File: src/rtl/seq_detect_param_if.sv
// Sample/pattern/counter bundle for seq_detect_param.
// SEQ_DETECT_MASK_EN adds the pattern mask input.
interface seq_detect_param_if #(
    parameter int unsigned PAT_W = 4,
    parameter int unsigned CNT_W = 8
);
    logic             x;
    logic             x_valid;
    logic             overlap;
    logic             pat_load;
    logic [PAT_W-1:0] pat_in;
`ifdef SEQ_DETECT_MASK_EN
    logic [PAT_W-1:0] pat_mask_in;
`endif
    logic             cnt_clr;
    logic             F;
    logic [CNT_W-1:0] match_cnt;
    logic             armed;

    modport master (
        output x,
        output x_valid,
        output overlap,
        output pat_load,
        output pat_in,
`ifdef SEQ_DETECT_MASK_EN
        output pat_mask_in,
`endif
        output cnt_clr,
        input  F,
        input  match_cnt,
        input  armed
    );

    modport slave (
        input  x,
        input  x_valid,
        input  overlap,
        input  pat_load,
        input  pat_in,
`ifdef SEQ_DETECT_MASK_EN
        input  pat_mask_in,
`endif
        input  cnt_clr,
        output F,
        output match_cnt,
        output armed
    );
endinterface

File: src/rtl/seq_detect_param.sv
// Parametrised serial sequence detector with saturating match count.
// Define SEQ_DETECT_MASK_EN for per-bit don't-care pattern masking.
module seq_detect_param #(
    parameter int unsigned PAT_W     = 4,
    parameter int unsigned CNT_W     = 8,
    parameter logic [31:0] RESET_PAT = 32'b1011
) (
    input logic               clk,
    input logic               rst,
    seq_detect_param_if.slave bus
);
    localparam int unsigned FW = $clog2(PAT_W + 1);
    localparam logic [FW-1:0] FULL = FW'(PAT_W);
    localparam logic [FW-1:0] LAST = FW'(PAT_W - 1);
    localparam logic [PAT_W-1:0] RST_PAT = RESET_PAT[PAT_W-1:0];
    localparam logic [CNT_W-1:0] CNT_MAX = '1;

    logic [PAT_W-1:0] pat;
    logic [PAT_W-1:0] hist;
    logic [FW-1:0]    fill;
    logic             f_q;
    logic [CNT_W-1:0] cnt_q;
    logic             armed_q;
`ifdef SEQ_DETECT_MASK_EN
    logic [PAT_W-1:0] pat_mask;
`endif

    logic [PAT_W-1:0] cand;
    logic             match;
    logic             hit;
    logic [PAT_W-1:0] hist_nxt;
    logic [FW-1:0]    fill_nxt;

    // Candidate window, hit decision and next history/fill
    always_comb begin
        cand = {hist[PAT_W-2:0], bus.x};
`ifdef SEQ_DETECT_MASK_EN
        match = ((cand ^ pat) & pat_mask) == '0;
`else
        match = (cand == pat);
`endif
        hit = bus.x_valid && !bus.pat_load
              && (fill >= LAST) && match;
        hist_nxt = hist;
        fill_nxt = fill;
        if (bus.pat_load) begin
            hist_nxt = '0;
            fill_nxt = '0;
        end else if (bus.x_valid) begin
            if (hit && !bus.overlap) begin
                hist_nxt = '0;
                fill_nxt = '0;
            end else begin
                hist_nxt = cand;
                fill_nxt = (fill == FULL) ? FULL : fill + 1'b1;
            end
        end
    end

    // Registered state, match pulse, counter and armed flag
    always_ff @(posedge clk) begin
        if (!rst) begin
            pat     <= RST_PAT;
`ifdef SEQ_DETECT_MASK_EN
            pat_mask <= '1;
`endif
            hist    <= '0;
            fill    <= '0;
            f_q     <= 1'b0;
            cnt_q   <= '0;
            armed_q <= 1'b0;
        end else begin
            if (bus.pat_load) begin
                pat <= bus.pat_in;
`ifdef SEQ_DETECT_MASK_EN
                pat_mask <= bus.pat_mask_in;
`endif
            end
            hist    <= hist_nxt;
            fill    <= fill_nxt;
            f_q     <= hit;
            armed_q <= (fill_nxt == FULL);
            if (bus.cnt_clr) begin
                cnt_q <= '0;
            end else if (hit && cnt_q != CNT_MAX) begin
                cnt_q <= cnt_q + 1'b1;
            end
        end
    end

    assign bus.F         = f_q;
    assign bus.match_cnt = cnt_q;
    assign bus.armed     = armed_q;
endmodule

File: src/flat_wrapper.sv
// flat-port wrapper written by rule: the top's interface ports become plain ports
module seq_detect_param_flat 
#(
    parameter int unsigned PAT_W     = 4,
    parameter int unsigned CNT_W     = 8,
    parameter logic [31:0] RESET_PAT = 32'b1011
)
  (clk, rst, bus_x, bus_x_valid, bus_overlap, bus_pat_load, bus_pat_in, bus_cnt_clr, bus_F, bus_match_cnt, bus_armed);
  seq_detect_param_if #(.PAT_W(PAT_W), .CNT_W(CNT_W)) bus_i ();
  input logic clk;
  input logic rst;
  input wire logic [$bits(bus_i.x)-1:0] bus_x;
  input wire logic [$bits(bus_i.x_valid)-1:0] bus_x_valid;
  input wire logic [$bits(bus_i.overlap)-1:0] bus_overlap;
  input wire logic [$bits(bus_i.pat_load)-1:0] bus_pat_load;
  input wire logic [$bits(bus_i.pat_in)-1:0] bus_pat_in;
  input wire logic [$bits(bus_i.cnt_clr)-1:0] bus_cnt_clr;
  output wire logic [$bits(bus_i.F)-1:0] bus_F;
  output wire logic [$bits(bus_i.match_cnt)-1:0] bus_match_cnt;
  output wire logic [$bits(bus_i.armed)-1:0] bus_armed;
  assign bus_i.x = bus_x;
  assign bus_i.x_valid = bus_x_valid;
  assign bus_i.overlap = bus_overlap;
  assign bus_i.pat_load = bus_pat_load;
  assign bus_i.pat_in = bus_pat_in;
  assign bus_i.cnt_clr = bus_cnt_clr;
  assign bus_F = bus_i.F;
  assign bus_match_cnt = bus_i.match_cnt;
  assign bus_armed = bus_i.armed;
  seq_detect_param #(.PAT_W(PAT_W), .CNT_W(CNT_W), .RESET_PAT(RESET_PAT)) u_core (.clk(clk), .rst(rst), .bus(bus_i));
endmodule
File: config.mk
export PLATFORM = ihp-sg13g2
export DESIGN_NAME = seq_detect_param_flat
export DESIGN_NICKNAME = d
export VERILOG_FILES = /design/src/rtl/seq_detect_param_if.sv /design/src/rtl/seq_detect_param.sv /design/src/flat_wrapper.sv
export SDC_FILE = /design/constraint.sdc
export NUM_CORES = 1
export LEC_CHECK = 0
export ABC_AREA = 1
export BUFFER_PORTS_ARGS = -buffer_cell sg13g2_buf_2
export CORE_AREA = 24 24 87 90
export CTS_CLUSTER_DIAMETER = 60
export CTS_CLUSTER_SIZE = 4
export DETAILED_ROUTE_END_ITERATION = 7
export DIE_AREA = 0 0 111 114
export GPL_ROUTABILITY_DRIVEN = 0
export GPL_TIMING_DRIVEN = 0
export PLACE_DENSITY = 0.8
export SLEW_MARGIN = 20
export SYNTH_ARGS = -nofsm -noshare
export SYNTH_HDL_FRONTEND = slang
export SYNTH_SLANG_ARGS = --single-unit
File: constraint.sdc
create_clock -name clk -period 1.1 [get_ports clk]
set_input_delay 0 -clock clk [delete_from_list [all_inputs] [get_ports clk]]
set_output_delay 0 -clock clk [all_outputs]
set_load 0.05 [all_outputs]
Word-level counts from Yosys, hierarchy flattened --
Cells that the tools add are included.
Operators by class: multiplexer cells 5, reductions and logical operators 9, equal/unequal tests 4, bitwise logic cells 1, magnitude comparators 1, $add $sub $neg 2
Operators by type and width (number):
- $mux 3 | 5
- $add 8x1->8 const B | 1
- $ne 8x8->1 const B | 1
- $eq 3x3->1 const B | 2
- $logic_and 1x1->1 | 5
- $eq 4x4->1 | 1
- $reduce_or 2->1 | 2
- $add 3x1->3 const B | 1
- $ge 3x2->1 const B | 1
- $logic_not 1->1 | 2
- $not 1->1 | 1
Storage, ports and cells: flip-flop bits (word level) 20, output and inout bits 10, word-level logic and storage cells 28

Depth between registers and ports, before layout --
depth after elaboration 9, gate-level depth with buffers 11, mapped depth without buffers 11

Worst setup path after synthesis --
OpenSTA, ideal clock, no wires.
kind reg2reg, start reg u_core.cnt_q[0], in the netlist u_core.bus.match_cnt[0], end reg u_core.cnt_q[3], in the netlist u_core.bus.match_cnt[3], path buffers 0, data arrival time 1114 ps, clock period less this slack 1236 ps, setup slack -136 ps, stages on the path, launching flop included 10, data required time 978 ps, cells stage by stage dfrbpq_1 nand3_1 nor2b_2 nand2_2 nor2b_2 nand2_2 nor2_2 nor2_2 a21oi_1 nor2b_1
On the way: word-level cells in the longest chain between the ends 2
Ends and longest elaborated chain:
- start, declared | RTL line seq_detect_param.sv:22 | logic [CNT_W-1:0] cnt_q;
- start signal, assigned | RTL line seq_detect_param.sv:86 | cnt_q <= cnt_q + 1'b1;
- branches (longest 2 deep; another with $add 8x1->8)
Parallel ways; which one is timed is not known. A chain may end at the register's enable or synchronous reset.

Final worst setup path --
start reg u_core.fill[0], end reg u_core.cnt_q[5], in the netlist u_core.bus.match_cnt[5]
On the way: word-level cells in the longest chain between the ends 4
Ends and longest elaborated chain:
- start, declared | RTL line seq_detect_param.sv:20 | logic [FW-1:0] fill;
- start signal, assigned | RTL line seq_detect_param.sv:80 | fill <= fill_nxt;
- $ge 3x2->1 | RTL line seq_detect_param.sv:43 | && (fill >= LAST) && match;
- $logic_and 1x1->1 (2 in series) | RTL line seq_detect_param.sv:43
- $logic_and 1x1->1 | RTL line seq_detect_param.sv:85 | end else if (hit && cnt_q != CNT_MAX) begin
Every way passes these cells.

==> impl_metrics.ini <==
[timing]
setup_ws_ns = -0.00749
relSlewSlack_pct = 91.2
rsz0062_at_grt = true
worst_pin_slew_ns = 0.220
period_minus_slack_ns = 1.11
min_period_over_period_pct = 101
finalHoldViolCount = 0
finalSetupTns_ns = -0.0133
fin_skew_ns = 0.0135
setup_viol = 2
final_max_slew_viol_count = 0
drv_fanout = 0
max_freq_mhz = 903

[logic_synthesis]
ys.flop_type = dfrbpq_1
yosysTopAreaCellShare_pct = 53.0
synth_cell_types = 18
syn_inst = 125
synthTopCellsByCount = dfrbpq_1, inv_1, nand2_1
synth.largest_area_cell = dfrbpq_1
syn-cell-area_sq_um = 1850
ys_ff_latch = 20
synth_warnings = 1
syn_avg_cell_area_sq_um = 14.8
yosysSeqAreaShare_pct = 53.0
yosys-top-cells-area = dfrbpq_1, a21oi_1, nand2_1, inv_1, nor2_1

[critical_path]
cp_cell_sequence = nand2_2 > nand2_2 > nand2_2 > nor2b_2 > nand2_2 > nor2_2 > buf_1 > a21oi_1 > nor2b_1
ff2ff_setup_slack_ns = -0.007
path_buf_inv = 1
r2r_cells = 9
end_kind = flip-flop
crit_slowest_cell = dfrbpq_2
critPathArrivalTime_ns = 1.18
rr_endpoint = u_core.bus.match_cnt[5]
path_max_fanout = 8
required_ns = 1.17
critPathLaunchType = flip-flop
crit_top_cell = nand2_2
r2r_start = u_core.fill[0]
crit_family = simple AND/OR/NAND/NOR gates
cpPeakStageDelay_ns = 0.22
crit_type = reg -> reg

[clocking]
insertion_delay_ns = 0.20
clk_pin_slew_worst_paths_ns = 0.07
clock_sinks = 20
cts_root_buffer = buf_2
cts_buffers = 5
clk_path_buf_depth = 2
cts-htree-levels = 2
cts_tree = built

[die]
coreArea_sq_um = 3800
start_util_pct = 48.6
num_tap_cells = 0
die_height_microns = 114
num_io_pins = 21
die_x_microns = 111
dieArea_sq_um = 12700
placementRows = 16

[placed_design]
dp.cells = 164
port_buffers = 19
dp_hpwl_mm = 2.50

[routing]
routed_via_density = 5.03
via_count = 970
drt-initial-drc-count = 52
drcViolationCount = 0
dr.pass1.iters = 4
wirelength_mm = 3.69
ant_nets = 0
wl_per_cell_microns = 19.1

[cells_and_area]
stdcell_count = 193
nets = 203
seqCellArea_sq_um = 994
nFillCells = 186
syn_to_final_growth_pct = 34.4
multi_input_area_sq_um = 778
fin_util_pct = 65.3
drive_gt1_share_pct = 31.6
diodes = 0

[status]
violations = negative setup slack
status = finished with violations

[global_route]
grtUsagemetal2_pct = 9.49
grt_start_max_net_pins = 9
overflow = 0
grt_pass1_vias = 890
antenna_found_initial = 0
grtUsageTotal_pct = 3.76
grt_use_metal4_pct = 0.0771
grt_pass1_wl_mm = 5.21
busiest_layer = Metal2
gr-usage-metal3_pct = 5.94

[run]
cap_viol_max_count = 0

[min_path]
min_path_type = in -> reg
hold_path_depth = 3
hold_path_end = u_core.hist[0]
min_from = bus_x

[pwr]
pwr_density_cell_nw_per_um2 = 545
leakagePower_uw = 0.0965
max-vdd-ir-drop_mv = 2.49
==> layout by cell type, fill, tap and decap left out, drive strengths merged <==
cell	count
xnor2	3
dfrbpq	20
nor2b	6
a21oi	15
a22oi	3
buf	48
nand3	6
tiehi	20
dlygate4sd3	2
nor3	2
inv	22
o21ai	7
nand2	21
nor2	18
==> worst max path at each step <==
stage / depth (start not counted) / to / slack, ns / from
floorplan: 9 / u_core.bus.match_cnt[3] / -0.03 / u_core.bus.match_cnt[1]
global placement: 9 / u_core.bus.match_cnt[3] / -0.01 / u_core.bus.match_cnt[1]
detailed placement: 9 / u_core.bus.match_cnt[3] / -0.09 / u_core.bus.match_cnt[1]
CTS: 9 / u_core.bus.match_cnt[3] / 0.008 / u_core.bus.match_cnt[0]
global route: 9 / u_core.bus.match_cnt[5] / -0.08 / u_core.hist[1]
finish: 9 / u_core.bus.match_cnt[5] / -0.007 / u_core.fill[0]
==> logic make-up (layout without fill, tap and decap cells) <==
logic type / count (synthesis) / in the layout / synth area share [%]
simple gates: 53 / 53 / 24.0
xor+xnor: 3 / 3 / 2.36
buf+inv: 23 / 72 / 7.66
flops: 20 / 20 / 53.0
compound gates: 25 / 25 / 12.6
other cells: 1 / 20 / 0.393
==> metal layers <==
metal	part of all wire, %	vias up	wire (microns)
Metal2	56	420	2060
Metal1	-	523	-
Metal5	0	-	0
Metal4	4.6	0	169
Metal3	40	27	1470
==> cell type report <==
type / count / area share, %
flip-flops and latches: 20 / 40.1
multi-input cells: 81 / 31.4
repair buffers: 41 / 14.2
tie cells: 20 / 5.85
inverters: 22 / 5.26
clock buffers: 8 / 2.70
plain buffers: 1 / 0.585
==> sequential cells by signal (all words and copies together) (netlist names) <==
signal                count
u_core.bus.match_cnt      8
u_core.fill               3
u_core.hist               3
u_core.bus.armed          1
u_core.pat                4
u_core.bus.F              1
==> per-stage QoR <==
step	setup slack (ns)	total power (uW)	instance area, sq um	hold WS (ns)
after floorplan	-0.0301	1050	1990	0.0871
after global placement	-0.0135	1070	2160	0.158
after detailed placement	-0.0888	1070	2170	0.168
after CTS	0.00824	1340	2290	0.00274
after global routing	-0.0839	1400	2480	0.00135
final	-0.00749	1350	2480	0.00331
==> power by group <==
group / internal [uW] / switching (uW) / total, uW
clock: 121 / 162 / 283
combinational: 35.1 / 44.5 / 79.6
sequential: 984 / 6.31 / 991
total: 1140 / 213 / 1350
==> worst min-delay path, stage by stage <==
cell and delay, ns:
buf_2 0.06, a22oi_1 0.06, nor2_1 0.04
==> timing repair <==
action,4_1_cts,5_1_grt
setup endpoints to repair,9,14
hold buffers,1,1
hold endpoints to repair,1,1
pin swaps,3,10
setup buffers,4,15
gates resized for setup,3,19
No activity file was read; power rests on OpenSTA's default activity.
